`config.mk`:
```
export PLATFORM = ihp-sg13g2
export DESIGN_NAME = cdc_edge_detect_multi_flat
export DESIGN_NICKNAME = d
export VERILOG_FILES = /design/src/rtl/cdc_edge_detect_multi_if.sv /design/src/rtl/cdc_edge_detect_multi.sv /design/src/flat_wrapper.sv
export SDC_FILE = /design/constraint.sdc
export NUM_CORES = 1
export LEC_CHECK = 0
export ABC_AREA = 1
export BUFFER_PORTS_ARGS = -buffer_cell sg13g2_buf_1
export CORE_UTILIZATION = 49
export DETAILED_ROUTE_END_ITERATION = 8
export PLACE_DENSITY = 0.76
export SETUP_SLACK_MARGIN = 0.3
export SYNTH_ARGS = -nofsm -noshare
export SYNTH_HDL_FRONTEND = slang
export SYNTH_SLANG_ARGS = --single-unit
```
`constraint.sdc`:
```
create_clock -name clk -period 1.7 [get_ports clk]
set_input_delay 0.085 -clock clk [delete_from_list [all_inputs] [get_ports clk]]
set_output_delay 0.085 -clock clk [all_outputs]
set_load 0.01 [all_outputs]
```
`src/rtl/cdc_edge_detect_multi_if.sv`:
```
// Configuration, trigger inputs and status outputs of the multi-channel
// CDC edge detector, bundled for the controller (master) and core (slave).
interface cdc_edge_detect_multi_if #(
    parameter int NUM_CH    = 4,
    parameter int FILTER_W  = 8,
    parameter int HOLDOFF_W = 16
);
    logic [NUM_CH-1:0]    async_in;
    logic [2*NUM_CH-1:0]  edge_type;
    logic [FILTER_W-1:0]  filter_len;
    logic [NUM_CH-1:0]    ch_mask;
    logic                 combine_mode;
    logic                 one_shot;
    logic [HOLDOFF_W-1:0] holdoff;
    logic                 arm;
    logic                 disarm;
    logic [NUM_CH-1:0]    sync_out;
    logic [NUM_CH-1:0]    flt_out;
    logic [NUM_CH-1:0]    edge_pulse;
    logic                 trig_pulse;
    logic [NUM_CH-1:0]    trig_ch;
    logic                 armed;
    logic                 busy_holdoff;

    modport master (
        output async_in, edge_type, filter_len, ch_mask,
        output combine_mode, one_shot, holdoff, arm, disarm,
        input  sync_out, flt_out, edge_pulse, trig_pulse,
        input  trig_ch, armed, busy_holdoff
    );

    modport slave (
        input  async_in, edge_type, filter_len, ch_mask,
        input  combine_mode, one_shot, holdoff, arm, disarm,
        output sync_out, flt_out, edge_pulse, trig_pulse,
        output trig_ch, armed, busy_holdoff
    );
endinterface

```
`src/rtl/cdc_edge_detect_multi.sv`:
```
// Multi-channel synchroniser, glitch filter and edge detector feeding an
// armed, holdoff-gated combined trigger for the delay core.
module cdc_edge_detect_multi #(
    parameter int NUM_CH      = 4,
    parameter int SYNC_STAGES = 3,
    parameter int FILTER_W    = 8,
    parameter int HOLDOFF_W   = 16
) (
    input logic                     clk,
    input logic                     rst_n,
    cdc_edge_detect_multi_if.slave  bus
);

    typedef enum logic [1:0] {
        IDLE    = 2'd0,
        ARMED   = 2'd1,
        HOLDOFF = 2'd2
    } state_e;

    logic [NUM_CH-1:0]    sync_q [SYNC_STAGES];
    logic [NUM_CH-1:0]    sync_d [SYNC_STAGES];
    logic [NUM_CH-1:0]    sync_last;
    logic [NUM_CH-1:0]    flt_q, flt_d;
    logic [FILTER_W-1:0]  cnt_q [NUM_CH];
    logic [FILTER_W-1:0]  cnt_d [NUM_CH];
    logic [NUM_CH-1:0]    edge_q, edge_d;

    state_e               state_q, state_d;
    logic [HOLDOFF_W-1:0] hcnt_q, hcnt_d;
    logic [NUM_CH-1:0]    seen_q, seen_d;
    logic                 trig_q, trig_d;
    logic [NUM_CH-1:0]    trig_ch_q, trig_ch_d;

    logic [NUM_CH-1:0]    masked;
    logic [NUM_CH-1:0]    seen_nxt;
    logic                 fire;
    state_e               exit_st;

    assign sync_last = sync_q[SYNC_STAGES-1];

    always_comb begin
        sync_d[0] = bus.async_in;
        for (int k = 1; k < SYNC_STAGES; k++) begin
            sync_d[k] = sync_q[k-1];
        end
    end

    // Edge strobe is raised on the same cycle the filtered level flips.
    always_comb begin
        flt_d  = flt_q;
        edge_d = '0;
        for (int i = 0; i < NUM_CH; i++) begin
            cnt_d[i] = cnt_q[i];
            if (sync_last[i] == flt_q[i]) begin
                cnt_d[i] = '0;
            end else if (cnt_q[i] >= bus.filter_len) begin
                flt_d[i]  = sync_last[i];
                cnt_d[i]  = '0;
                edge_d[i] = sync_last[i] ? bus.edge_type[2*i]
                                         : bus.edge_type[2*i+1];
            end else begin
                cnt_d[i] = cnt_q[i] + FILTER_W'(1);
            end
        end
    end

    assign masked   = edge_q & bus.ch_mask;
    assign seen_nxt = seen_q | masked;
    assign exit_st  = bus.one_shot ? IDLE : ARMED;

    always_comb begin
        fire = 1'b0;
        if (state_q == ARMED && |bus.ch_mask) begin
            fire = bus.combine_mode ? (seen_nxt == bus.ch_mask)
                                    : |masked;
        end
    end

    always_comb begin
        state_d   = state_q;
        hcnt_d    = hcnt_q;
        seen_d    = seen_q;
        trig_d    = 1'b0;
        trig_ch_d = '0;
        if (bus.disarm) begin
            state_d = IDLE;
            hcnt_d  = '0;
            seen_d  = '0;
        end else begin
            unique case (state_q)
                IDLE: begin
                    if (bus.arm) begin
                        state_d = ARMED;
                        seen_d  = '0;
                    end
                end
                ARMED: begin
                    if (fire) begin
                        trig_d    = 1'b1;
                        trig_ch_d = masked;
                        seen_d    = '0;
                        if (bus.holdoff == '0) begin
                            state_d = exit_st;
                        end else begin
                            state_d = HOLDOFF;
                            hcnt_d  = bus.holdoff;
                        end
                    end else if (bus.arm) begin
                        seen_d = '0;
                    end else begin
                        seen_d = seen_nxt;
                    end
                end
                HOLDOFF: begin
                    hcnt_d = hcnt_q - HOLDOFF_W'(1);
                    if (hcnt_q <= HOLDOFF_W'(1)) begin
                        state_d = exit_st;
                        hcnt_d  = '0;
                    end
                end
                default: begin
                    state_d = IDLE;
                    hcnt_d  = '0;
                    seen_d  = '0;
                end
            endcase
        end
    end

    always_ff @(posedge clk or negedge rst_n) begin
        if (!rst_n) begin
            for (int k = 0; k < SYNC_STAGES; k++) begin
                sync_q[k] <= '0;
            end
            for (int i = 0; i < NUM_CH; i++) begin
                cnt_q[i] <= '0;
            end
            flt_q     <= '0;
            edge_q    <= '0;
            state_q   <= IDLE;
            hcnt_q    <= '0;
            seen_q    <= '0;
            trig_q    <= 1'b0;
            trig_ch_q <= '0;
        end else begin
            for (int k = 0; k < SYNC_STAGES; k++) begin
                sync_q[k] <= sync_d[k];
            end
            for (int i = 0; i < NUM_CH; i++) begin
                cnt_q[i] <= cnt_d[i];
            end
            flt_q     <= flt_d;
            edge_q    <= edge_d;
            state_q   <= state_d;
            hcnt_q    <= hcnt_d;
            seen_q    <= seen_d;
            trig_q    <= trig_d;
            trig_ch_q <= trig_ch_d;
        end
    end

    assign bus.sync_out     = sync_last;
    assign bus.flt_out      = flt_q;
    assign bus.edge_pulse   = edge_q;
    assign bus.trig_pulse   = trig_q;
    assign bus.trig_ch      = trig_ch_q;
    assign bus.armed        = (state_q == ARMED);
    assign bus.busy_holdoff = (state_q == HOLDOFF);

endmodule

```
`src/flat_wrapper.sv`:
```
// flat-port wrapper written by rule: the top's interface ports become plain ports
module cdc_edge_detect_multi_flat 
#(
    parameter int NUM_CH      = 4,
    parameter int SYNC_STAGES = 3,
    parameter int FILTER_W    = 8,
    parameter int HOLDOFF_W   = 16
)
  (clk, rst_n, bus_async_in, bus_edge_type, bus_filter_len, bus_ch_mask, bus_combine_mode, bus_one_shot, bus_holdoff, bus_arm, bus_disarm, bus_sync_out, bus_flt_out, bus_edge_pulse, bus_trig_pulse, bus_trig_ch, bus_armed, bus_busy_holdoff);
  cdc_edge_detect_multi_if #(.NUM_CH(NUM_CH), .FILTER_W(FILTER_W), .HOLDOFF_W(HOLDOFF_W)) bus_i ();
  input logic clk;
  input logic rst_n;
  input wire logic [$bits(bus_i.async_in)-1:0] bus_async_in;
  input wire logic [$bits(bus_i.edge_type)-1:0] bus_edge_type;
  input wire logic [$bits(bus_i.filter_len)-1:0] bus_filter_len;
  input wire logic [$bits(bus_i.ch_mask)-1:0] bus_ch_mask;
  input wire logic [$bits(bus_i.combine_mode)-1:0] bus_combine_mode;
  input wire logic [$bits(bus_i.one_shot)-1:0] bus_one_shot;
  input wire logic [$bits(bus_i.holdoff)-1:0] bus_holdoff;
  input wire logic [$bits(bus_i.arm)-1:0] bus_arm;
  input wire logic [$bits(bus_i.disarm)-1:0] bus_disarm;
  output wire logic [$bits(bus_i.sync_out)-1:0] bus_sync_out;
  output wire logic [$bits(bus_i.flt_out)-1:0] bus_flt_out;
  output wire logic [$bits(bus_i.edge_pulse)-1:0] bus_edge_pulse;
  output wire logic [$bits(bus_i.trig_pulse)-1:0] bus_trig_pulse;
  output wire logic [$bits(bus_i.trig_ch)-1:0] bus_trig_ch;
  output wire logic [$bits(bus_i.armed)-1:0] bus_armed;
  output wire logic [$bits(bus_i.busy_holdoff)-1:0] bus_busy_holdoff;
  assign bus_i.async_in = bus_async_in;
  assign bus_i.edge_type = bus_edge_type;
  assign bus_i.filter_len = bus_filter_len;
  assign bus_i.ch_mask = bus_ch_mask;
  assign bus_i.combine_mode = bus_combine_mode;
  assign bus_i.one_shot = bus_one_shot;
  assign bus_i.holdoff = bus_holdoff;
  assign bus_i.arm = bus_arm;
  assign bus_i.disarm = bus_disarm;
  assign bus_sync_out = bus_i.sync_out;
  assign bus_flt_out = bus_i.flt_out;
  assign bus_edge_pulse = bus_i.edge_pulse;
  assign bus_trig_pulse = bus_i.trig_pulse;
  assign bus_trig_ch = bus_i.trig_ch;
  assign bus_armed = bus_i.armed;
  assign bus_busy_holdoff = bus_i.busy_holdoff;
  cdc_edge_detect_multi #(.NUM_CH(NUM_CH), .SYNC_STAGES(SYNC_STAGES), .FILTER_W(FILTER_W), .HOLDOFF_W(HOLDOFF_W)) u_core (.clk(clk), .rst_n(rst_n), .bus(bus_i));
endmodule
```
# Word level (Yosys, flattened, before mapping)
# Cells that the tools add are included.
[word_totals] out_inout_bits=19 regBits=79
[classes] muxes=45 bitwise_logic=6 eq_ne=13 order_cmp=5 addsub=5 reduce_logical=12
[op_table] op="$mux W16" n=4
[op_table] op="$mux W8" n=8
[op_table] op="$pmux W16 S3" n=1
[op_table] op="$add A8 B1 Y8 const B" n=4
[op_table] op="$ge A8 B8 Y1" n=4
[op_table] op="$mux W4" n=7
[op_table] op="$mux W1" n=18
[op_table] op="$le A16 B1 Y1 const B" n=1
[op_table] op="$logic_not A16 Y1" n=1
[op_table] op="$sub A16 B1 Y16 const B" n=1
[op_table] op="$pmux W4 S3" n=1
[op_table] op="$mux W2" n=5
[op_table] op="$reduce_and A2 Y1" n=5
[op_table] op="$reduce_or A4 Y1" n=2
[op_table] op="$ne A3 B2 Y1 const B" n=2
[op_table] op="$ne A3 B3 Y1 const B" n=2
[op_table] op="$pmux W2 S3" n=1
[op_table] op="$reduce_and A3 Y1" n=2
[op_table] op="$and A4 B4 Y4" n=1
[op_table] op="$eq A1 B1 Y1" n=4
[op_table] op="$eq A4 B4 Y1" n=1
[op_table] op="$ne A2 B2 Y1 const B" n=2
[op_table] op="$not A1 Y1" n=4
[op_table] op="$or A4 B4 Y4" n=1
[op_table] op="other kinds (4)" n=4

# Logic depth before layout (Yosys ltp)
# Gate-level depths: netlist (run 1).
[logic_depth] depth_word=8 mapped_depth=14

# Worst setup path after synthesis (run 1)
# No wires, ideal clock.
[synth_path] path_kind="reg-to-reg" startpoint="register u_core.hcnt_q[1]" endpoint="register u_core.hcnt_q[11]" path_stages_with_launch=11 period_less_slack_ns=1.082 setup_slack_ns=0.618 n_path_buf=0 arrival_ns=0.962 cell_sequence="dfrbpq_1 nor2_2 nand3b_1 nor2_2 nand2_2 inv_4 nand2_2 nand2_2 nand3_1 and2_1 a21oi_2"
[synth_via] elab_chain_cells=4
[synth_rtl] element="start: declaration" line_no="cdc_edge_detect_multi.sv:29" text="logic [HOLDOFF_W-1:0] hcnt_q, hcnt_d;"
[synth_rtl] element="start signal: assignment" line_no="cdc_edge_detect_multi.sv:155" text="hcnt_q <= hcnt_d;"
[synth_rtl] element="$sub A16 B1 Y16 or $le A16 B1 Y1 (tied branches)" line_no="cdc_edge_detect_multi.sv:115, cdc_edge_detect_multi.sv:116"
[synth_rtl] element="$mux W16 *" line_no="cdc_edge_detect_multi.sv:116" text="if (hcnt_q <= HOLDOFF_W'(1)) begin"
[synth_rtl] element="$pmux W16 S3 *" line_no="cdc_edge_detect_multi.sv:90" text="unique case (state_q)"
[synth_rtl] element="$mux W16 *" line_no="cdc_edge_detect_multi.sv:85" text="if (bus.disarm) begin"
# Mark *: on every way between the ends. The rest lies on a longest branch, timed or not.
# A chain may end at the register's enable or synchronous reset.

# Worst setup path after layout (run 1)
[layout_path] startpoint="input bus_ch_mask[0]" endpoint="register u_core.hcnt_q[2]"
[layout_via] elab_chain_cells=7
[layout_rtl] element="start: declaration" line_no="flat_wrapper.sv:16" text="input wire logic [$bits(bus_i.ch_mask)-1:0] bus_ch_mask;"
[layout_rtl] element="$and A4 B4 Y4" line_no="cdc_edge_detect_multi.sv:67" text="assign masked = edge_q & bus.ch_mask;"
[layout_rtl] element="$or A4 B4 Y4" line_no="cdc_edge_detect_multi.sv:68" text="assign seen_nxt = seen_q | masked;"
[layout_rtl] element="$eq A4 B4 Y1" line_no="cdc_edge_detect_multi.sv:74" text="fire = bus.combine_mode ? (seen_nxt == bus.ch_mask)"
[layout_rtl] element="$mux W1" line_no="cdc_edge_detect_multi.sv:74"
[layout_rtl] element="$mux W1 *" line_no="cdc_edge_detect_multi.sv:73" text="if (state_q == ARMED && |bus.ch_mask) begin"
[layout_rtl] element="$ne A3 B2 Y1 (no line) *"
[layout_rtl] element="$reduce_and A3 Y1 (no line) *"
# Marked as above.

==> impl_metrics.ini, run 1 <==
[sta]
skew_ns = 0.00290
setup_violations = 0
worst_pin_slew_ns = 0.240
slew_viol_final = 0
finalWorstPathRequiredPeriod_ns = 1.29
timing.slew.headroom = 0.904
timing_hold_violations_final = 0
final.period_utilization = 0.758
rsz0062_at_grt = yes
timing.hold.ws_ns = 0.0189
fin_tns_setup_ns = 0
max_clock_freq_mhz = 776
drv_fanout = 1

[worst_setup_path]
rrSetupSlack_ns = 0.43
path_class = input pin to flop
crit_path_end_kind = flop
cp_data_required_time_ns = 1.89
r2r_cells = 10
rr_startpoint = u_core.bus.edge_pulse[2]
r2r_end = u_core.hcnt_q[2]
start_kind = input pin
cp.arrival_ns = 1.48
path_max_fanout = 8

[pwr]
clockPowerShare = 0.201
pwr-share-comb = 0.260
powerDensity_nw_per_um2 = 641
p_seq_frac = 0.539
power_switching_uw = 1520
p_leak_uw = 0.427
p_int_uw = 4260
max-vdd-ir-drop_mv = 12.5
swShare = 0.263
power_uw = 5780

[floorplanning]
fp.dieArea_um2 = 25500
initial_utilization = 0.506
coreArea_um2 = 15000
ioPinCount = 65
num_tap_cells = 0
rows = 32
die_h_um = 160
die_x_um = 160

[drt]
dr.pass1.iters = 4
drt_iter0_drc = 170
wl_metal3_um = 6090
route.metal4.wl_um = 343
wirelength_metal2_um = 7270
vias_per_cell = 5.72
wire_per_inst_um = 21.7
wl_um = 13700
ant_nets = 0
drc = 0
vias = 3616

[layout]
final_cells = 632
final_layout_size_suffix_gt1_frac = 0.0823
final_nets = 679
syn2layout_area_growth_pct = 18.4
seq_area_um2 = 3870
n_antenna_cell = 0
n_fill_cell = 791
fin_util = 0.599
multi_input_area_um2 = 3260

[worst_hold_path]
hold_end = u_core.state_q[0]
hold_depth = 4
holdCritStartpoint = bus_one_shot
hold_class = input pin to flop

[clocking]
cts.sinks = 79
clkLatencyLatePin_ns = 0.33
h-tree-depth = 4
cts_tree = done
clockRootBuffer = buf_4
path_clk_slew_ns = 0.03
clk_path_buf_depth = 2
numCtsBuffers = 17

[yosys]
ys_types = 30
synth_nets = 551
ys.flop_type = dfrbpq_1
synth_seq_area_share = 0.508
synth_cells = 505
synth_warnings = 1
synth_top_area_frac = 0.508
syn_area_um2 = 7610
syn_area_per_cell_um2 = 15.1
ys_ff_latch = 79
synth_area_leaders = dfrbpq_1, nand2_1, xnor2_1
synth_area_leader_cell = dfrbpq_1

[placed_design]
dp_hpwl_um = 10700
dp_cells = 584
routabilityCongestion = 0.525
io_buffers = 64

[global_routing]
grt_start_max_net_pins = 17
grt_usage = 0.0754
grt_pass1_wl_um = 22700
grt_pass1_vias = 3779
antenna_found_initial = 0
grt_overflow = 0

[job]
cap_violations = 0

[run_status]
violations = max-fanout violations
status = finished, violations left
==> through the flow <==
stage | instance area [um2] | worst slack (ns)
2_1_floorplan | 7610 | 0.618
3_3_place_gp | 8150 | 0.408
3_5_place_dp | 8150 | 0.335
4_1_cts | 8940 | 0.324
5_1_grt | 9010 | 0.302
6_report | 9010 | 0.411
==> how the worst max path moves through the flow <==
stage                                start                 to  slack (ns)
after floorplan           u_core.hcnt_q[1]  u_core.hcnt_q[11]        0.62
after global placement      bus_holdoff[6]   u_core.hcnt_q[1]        0.41
after detailed placement    bus_holdoff[6]   u_core.hcnt_q[0]        0.34
after CTS                   bus_ch_mask[3]   u_core.hcnt_q[2]        0.32
after global routing        bus_ch_mask[3]   u_core.hcnt_q[2]        0.30
final                       bus_ch_mask[0]   u_core.hcnt_q[2]        0.41
==> metal layers <==
layer | global-route usage | vias up | part of all wire
Metal2 | 0.187 | 1587 | 0.53
Metal1 | - | 1960 | -
Metal4 | 0.00107 | 0 | 0.025
Metal5 | 0 | - | 0
Metal3 | 0.122 | 69 | 0.44
==> flip-flops by register name, indices dropped and copies added (netlist names) <==
signal                 flops
u_core.cnt_q              32
u_core.hcnt_q             16
u_core.sync_d              8
u_core.bus.edge_pulse      4
u_core.bus.flt_out         4
u_core.bus.sync_out        4
u_core.bus.trig_ch         4
u_core.seen_q              4
u_core.state_q             2
u_core.bus.trig_pulse      1
==> kinds of logic after synthesis <==
family	after synthesis	synth area share
AND/OR/NAND/NOR	236	0.255
AO/OA/AOI/OAI	81	0.106
flip-flops	79	0.508
buffers and inverters	74	0.0639
XOR/XNOR	35	0.0667
==> layout by cell type (no fill, tap or decap), types with 4 or more instances in the layout <==
cell | netlist | final
buf_4 | 2 | 5
inv_1 | 59 | 60
buf_1 | 0 | 86
or2_1 | 5 | 5
nand2b_1 | 8 | 8
nor2_2 | 4 | 4
xnor2_1 | 34 | 34
dfrbpq_1 | 79 | 79
nand2_2 | 13 | 13
buf_8 | 1 | 16
a22oi_1 | 36 | 36
nor2_1 | 64 | 64
dlygate4sd3_1 | 0 | 24
inv_2 | 4 | 4
nand2_1 | 89 | 89
o21ai_1 | 31 | 31
buf_2 | 6 | 4
nand3_1 | 22 | 22
nor3_1 | 4 | 4
nor2b_1 | 14 | 14
a21oi_1 | 13 | 13
==> repair_timing <==
action,CTS,global route
endpoints found under the hold margin,20,0
resized for setup,0,4
setup endpoints to repair,0,29
hold buffers,24,0
setup buffers,0,6
==> worst max-delay path: stages <==
cell and delay, ns:
dlygate4sd3_1 0.35, buf_1 0.11, inv_1 0.06, a22oi_1 0.09, nand3_1 0.09, o21ai_1 0.10
nand2b_1 0.10, nand2_2 0.07, nand2_2 0.09, buf_4 0.11, buf_2 0.11, o21ai_1 0.11
==> Yosys cell counts (5+ instances only) <==
master,count
nand2_1,89
dfrbpq_1,79
nor2_1,64
inv_1,59
a22oi_1,36
xnor2_1,34
o21ai_1,31
nand3_1,22
nor2b_1,14
a21oi_1,13
nand2_2,13
nand2b_1,8
buf_2,6
or2_1,5
==> power by group through the flow <==
stage | Sequential [uW] | Combinational, uW | Clock [uW]
floorplan | 3090 | 1100 | 0
global placement | 3130 | 1330 | 0
detailed placement | 3140 | 1390 | 0
CTS | 3110 | 1430 | 1190
global route | 3150 | 1680 | 1260
finish | 3110 | 1500 | 1160
==> area by class of cell <==
cell class	instances	share of cell area
clock buffer	17	0.0435
timing repair buffer	118	0.123
clock inverter	1	0.000604
multi-input combinational	352	0.361
inverter	65	0.0421
sequential	79	0.429
Note: power is estimated with default switching activity, not from simulation.
==> run 2, diff against run 1 <==
- ABC_AREA: 1 -> 0
- clock period: 1.7 -> 1.3 ns (I/O delays scaled with it)
==> impl_metrics.ini, run 2 <==
[layout]
multi_input_area_um2 = 3850
top_register = u_core.cnt_q
largest_reg_flops = 32
seq_area_um2 = 3910
final_layout_size_suffix_gt1_frac = 0.235
n_fill_cell = 680
final_common_cell = buf_1
syn2layout_area_growth_pct = 38.5
fin_util = 0.691
final_nets = 745
final_cell_mix = buf_1, o21ai_1, dfrbpq_1
n_antenna_cell = 0

[yosys]
ys_types = 36
syn_area_um2 = 7850
synth_warnings = 1
synth_cells = 488
ys_top_cells_by_count = dfrbpq_1, o21ai_1, nor2_1
synth_top_area_frac = 0.493
yosysMostFrequentCell = dfrbpq_1
synth_area_leader_cell = dfrbpq_1
syn_area_per_cell_um2 = 16.1
synth_seq_area_share = 0.493
ys.flop_type = dfrbpq_1
ys_ff_latch = 79
synth_area_leaders = dfrbpq_1, o21ai_1, nor2_1
synth_nets = 534

[sta]
rsz0062_at_grt = yes
fin_tns_setup_ns = -0.528
slew_viol_final = 0
skew_ns = 0.00828
setup_ws_ns = -0.0746
finalWorstPathRequiredPeriod_ns = 1.37
max_clock_freq_mhz = 727
drv_fanout = 1
worst_pin_slew_ns = 0.256
timing.slew.headroom = 0.898
final.period_utilization = 1.06
setup_violations = 13
timing_hold_violations_final = 0
timing.hold.ws_ns = 0.0348

[pwr]
p_leak_uw = 0.400
powerDensity_nw_per_um2 = 578
power_uw = 6280
max-vdd-ir-drop_mv = 9.79

[worst_setup_path]
cp.arrival_ns = 1.59
crit_path_top_delay_cell = a221oi_1
cp_common_cell = a221oi_1
cp_data_required_time_ns = 1.52
crit_buf_inv = 2
path_class = flop to flop
path_max_fanout = 8
cpPeakStageDelay_ns = 0.21
start_kind = flop
worst_setup_path_startpoint = u_core.cnt_q[0]
rr_startpoint = u_core.cnt_q[0]
crit_path_end_kind = flop
crit_chain = nand2b_1 -> a221oi_1 -> nor4_2 -> buf_1 -> a21oi_2 -> o21ai_1 -> a221oi_1 -> buf_2 -> nor2b_2
cp_top_family = compound AO/OA/AOI/OAI gates

[global_routing]
grt_start_max_net_pins = 17
grt_usage = 0.0899
antenna_found_initial = 0
grt_pass1_vias = 4312
grt_overflow = 0
grt_pass1_wl_um = 27300

[placed_design]
io_buffers = 64
routabilityCongestion = 0.510
dp_hpwl_um = 11400

[job]
cap_violations = 0

[floorplanning]
num_tap_cells = 0
ioPinCount = 65
coreArea_um2 = 15700
die_h_um = 162
rows = 33
die_x_um = 162
initial_utilization = 0.499
fp.dieArea_um2 = 26100

[clocking]
clockRootBuffer = buf_4
cts.sinks = 79
clkLatencyLatePin_ns = 0.34
h-tree-depth = 4
clk_path_buf_depth = 2
cts_tree = done
numCtsBuffers = 17
path_clk_slew_ns = 0.04

[worst_hold_path]
hold_class = input pin to flop
holdCritStartpoint = bus_filter_len[7]

[drt]
vias_per_cell = 6.27
vias = 4452
wire_per_inst_um = 25.2
wl_um = 17900
drc = 0
dr.pass1.iters = 5
drt_iter0_drc = 291
ant_nets = 0

[run_status]
violations = max-fanout violations, negative setup slack
status = finished, violations left
## run 2: cell types whose count changed after synthesis, moves of 9 or more
cell | previous run | this run
a21o_1 | 0 | 9
a21oi_1 | 13 | 26
a22oi_1 | 36 | 25
inv_1 | 59 | 31
nand2_1 | 89 | 27
nand2_2 | 13 | 0
nand2b_1 | 8 | 22
nand3_1 | 22 | 11
nor2_1 | 64 | 39
nor2b_1 | 14 | 30
nor3_1 | 4 | 30
o21ai_1 | 31 | 55
xnor2_1 | 34 | 15
xor2_1 | 1 | 13
## run 2: tightest hold or removal path: cells and delay by family
kind | cells | cell delay, ns
compound gates | 2 | 0.10
buf+inv | 1 | 0.09
simple gates | 1 | 0.08
## run 2: final cells by class
type	instances	area share
sequential	79	0.360
multi-input combinational	356	0.354
clock inverter	1	0.000501
timing repair buffer	213	0.224
clock buffer	29	0.0440
inverter	32	0.0170
## run 2: logic make-up after synthesis
group / after synthesis / synth area share
buf+inv: 53 / 0.0576
mux: 4 / 0.00925
xor+xnor: 28 / 0.0518
flops: 79 / 0.493
compound gates: 124 / 0.159
simple gates: 200 / 0.229
## run 2: metal layers
layer,share of wire,vias to the layer above,routed length (um),GRT usage
Metal1,-,2191,-,-
Metal3,0.37,239,6680,0.123
Metal2,0.55,2020,9910,0.249
Metal4,0.069,2,1240,0.00365
Metal5,0.0018,-,32,0
## run 2: timing repair
item                                    in CTS  in global routing
pin swaps                                   52                 43
resized for setup                           76                 45
hold endpoints to repair                    27                  0
hold buffers                                31                  0
endpoints found under the setup margin      67                 68
setup buffers                               41                 16
## run 2: final timing paths
| check | end | slack (ns) | cells after the start |
|---|---|---|---|
| setup reg to reg | u_core.cnt_q[0] | -0.07 | 9 |
| hold reg to reg | u_core.sync_d[1] | 0.19 | 0 |
| min in group asynchronous | u_core.bus.sync_out[3] | 0.08 | 1 |
| max in group asynchronous | u_core.hcnt_q[15] | 0.85 | 3 |
| hold / removal | u_core.bus.edge_pulse[3] | 0.03 | 4 |
| setup / recovery | u_core.cnt_q[0] | -0.07 | 9 |
## run 2: stage by stage
stage,cells,worst slack [ns],cell area [um2]
6_report,710,-0.0746,10900
5_1_grt,710,-0.192,10900
4_1_cts,694,-0.0618,10500
3_5_place_dp,592,-0.0745,8710
3_3_place_gp,592,0.0311,8710
2_1_floorplan,488,0.0670,8000
## run 2: power by group
group	switching [uW]	total, uW	internal [uW]
Clock	665	1700	1030
Sequential	90.3	3600	3510
Combinational	506	986	480
==> run 3, diff against run 2 <==
- CTS_BUF_LIST: unset -> sg13g2_buf_2 sg13g2_buf_4 sg13g2_buf_8
==> impl_metrics.ini, run 3 (synthesis results as in run 2) <==
[run_status]
status = finished, violations left
violations = max-fanout violations, negative setup slack

[floorplanning]
num_tap_cells = 0
coreArea_um2 = 15700
initial_utilization = 0.499
die_x_um = 162
ioPinCount = 65
die_h_um = 162
rows = 33
fp.dieArea_um2 = 26100

[drt]
drt_iter0_drc = 331
wire_per_inst_um = 24.9
wirelength_metal2_um = 9890
wl_um = 17700
wl_metal3_um = 6650
route.metal4.wl_um = 1190
vias_per_cell = 6.29
vias = 4479
ant_nets = 0
dr.pass1.iters = 5
drc = 0

[sta]
setup_violations = 11
final.period_utilization = 1.06
timing_hold_violations_final = 0
worst_pin_slew_ns = 0.290
setup_ws_ns = -0.0735
finalWorstPathRequiredPeriod_ns = 1.37
timing.slew.headroom = 0.884
skew_ns = 0.00923
slew_viol_final = 0
max_clock_freq_mhz = 728
rsz0062_at_grt = yes
timing.hold.ws_ns = 0.0322
drv_fanout = 1

[worst_setup_path]
cp_common_cell = a221oi_1
cp.arrival_ns = 1.59
cpPeakStageDelay_ns = 0.22
cp_top_family = compound AO/OA/AOI/OAI gates
crit_chain = nand2b_1 -> a221oi_1 -> nor4_2 -> buf_1 -> a21oi_2 -> o21ai_1 -> a221oi_1 -> buf_2 -> nor2b_2
crit_path_top_delay_cell = a221oi_1
path_class = flop to flop
cp_data_required_time_ns = 1.52
crit_path_end_kind = flop
path_max_fanout = 8
start_kind = flop
rr_startpoint = u_core.cnt_q[0]
crit_buf_inv = 2
worst_setup_path_startpoint = u_core.cnt_q[0]

[clocking]
clkLatencyLatePin_ns = 0.34
clk_path_buf_depth = 2
numCtsBuffers = 17
h-tree-depth = 4
cts_tree = done
path_clk_slew_ns = 0.03
cts.sinks = 79
clockRootBuffer = buf_4

[global_routing]
grt_overflow = 0
antenna_found_initial = 0
grt_start_max_net_pins = 17
grt_usage = 0.0897
grt_pass1_wl_um = 27200
grt_pass1_vias = 4313

[worst_hold_path]
holdCritStartpoint = bus_filter_len[7]
hold_class = input pin to flop

[placed_design]
io_buffers = 64
post_dp_cell_area_um2 = 8710
dp_slack_ns = -0.0745
routabilityCongestion = 0.510
dp_cells = 592
dp_hpwl_um = 11400

[layout]
final_layout_size_suffix_gt1_frac = 0.253
final_common_cell = buf_1
n_antenna_cell = 0
top_register = u_core.cnt_q
syn2layout_area_growth_pct = 38.0
design_area_um2 = 10800
final_nets = 747
final_cells = 712
largest_reg_flops = 32
final_cell_mix = buf_1, o21ai_1, dfrbpq_1

[pwr]
p_leak_uw = 0.398
max-vdd-ir-drop_mv = 12.6
powerDensity_nw_per_um2 = 588
power_uw = 6370

[job]
cap_violations = 0
run 3: worst register-to-register path: stages (launching register included):
cell	delay, ns
dfrbpq_2	0.18
nand2b_1	0.10
a221oi_1	0.22
nor4_2	0.09
buf_1	0.08
a21oi_2	0.07
o21ai_1	0.10
a221oi_1	0.16
buf_2	0.14
nor2b_2	0.11
run 3: timing repair:
| item | 4_1_cts | 5_1_grt |
|---|---|---|
| pin swaps | 52 | 47 |
| hold endpoints to repair | 27 | 0 |
| endpoints found under the setup margin | 67 | 68 |
| gates resized for setup | 74 | 39 |
| hold buffers | 31 | 0 |
| setup buffers | 39 | 20 |
run 3: cell type report:
| cell class | instances | area, um2 |
|---|---|---|
| Fill cell | 695 | 4910 |
| Sequential cell | 79 | 3910 |
| Multi-Input combinational cell | 356 | 3860 |
| Timing Repair Buffer | 215 | 2370 |
| Clock buffer | 29 | 501 |
| Inverter | 32 | 185 |
| Clock inverter | 1 | 5.44 |
run 3: metal layers:
metal   part of all wire  GRT usage
Metal5                 0          0
Metal3              0.38      0.122
Metal2              0.56      0.249
Metal4             0.067    0.00347
run 3: final timing paths:
check	end	slack, ns	cells after the start
max reg2reg	u_core.cnt_q[0]	-0.07	9
max in group asynchronous	u_core.cnt_q[31]	0.85	3
min in group asynchronous	u_core.sync_d[7]	0.08	1
max	u_core.cnt_q[0]	-0.07	9
min	u_core.bus.edge_pulse[3]	0.03	4
min reg2reg	u_core.sync_d[1]	0.19	0
run 3: per-stage QoR:
| stage | TNS (ns) | utilization |
|---|---|---|
| after floorplan | 0 | - |
| after global placement | 0 | 0.553 |
| after detailed placement | -0.625 | 0.553 |
| after CTS | -0.390 | 0.667 |
| after global routing | -2.49 | 0.688 |
| final | -0.495 | 0.688 |
run 3: where the power goes:
| part | internal, uW | switching [uW] |
|---|---|---|
| clock | 1110 | 667 |
| sequential | 3510 | 90.3 |
| combinational | 478 | 517 |
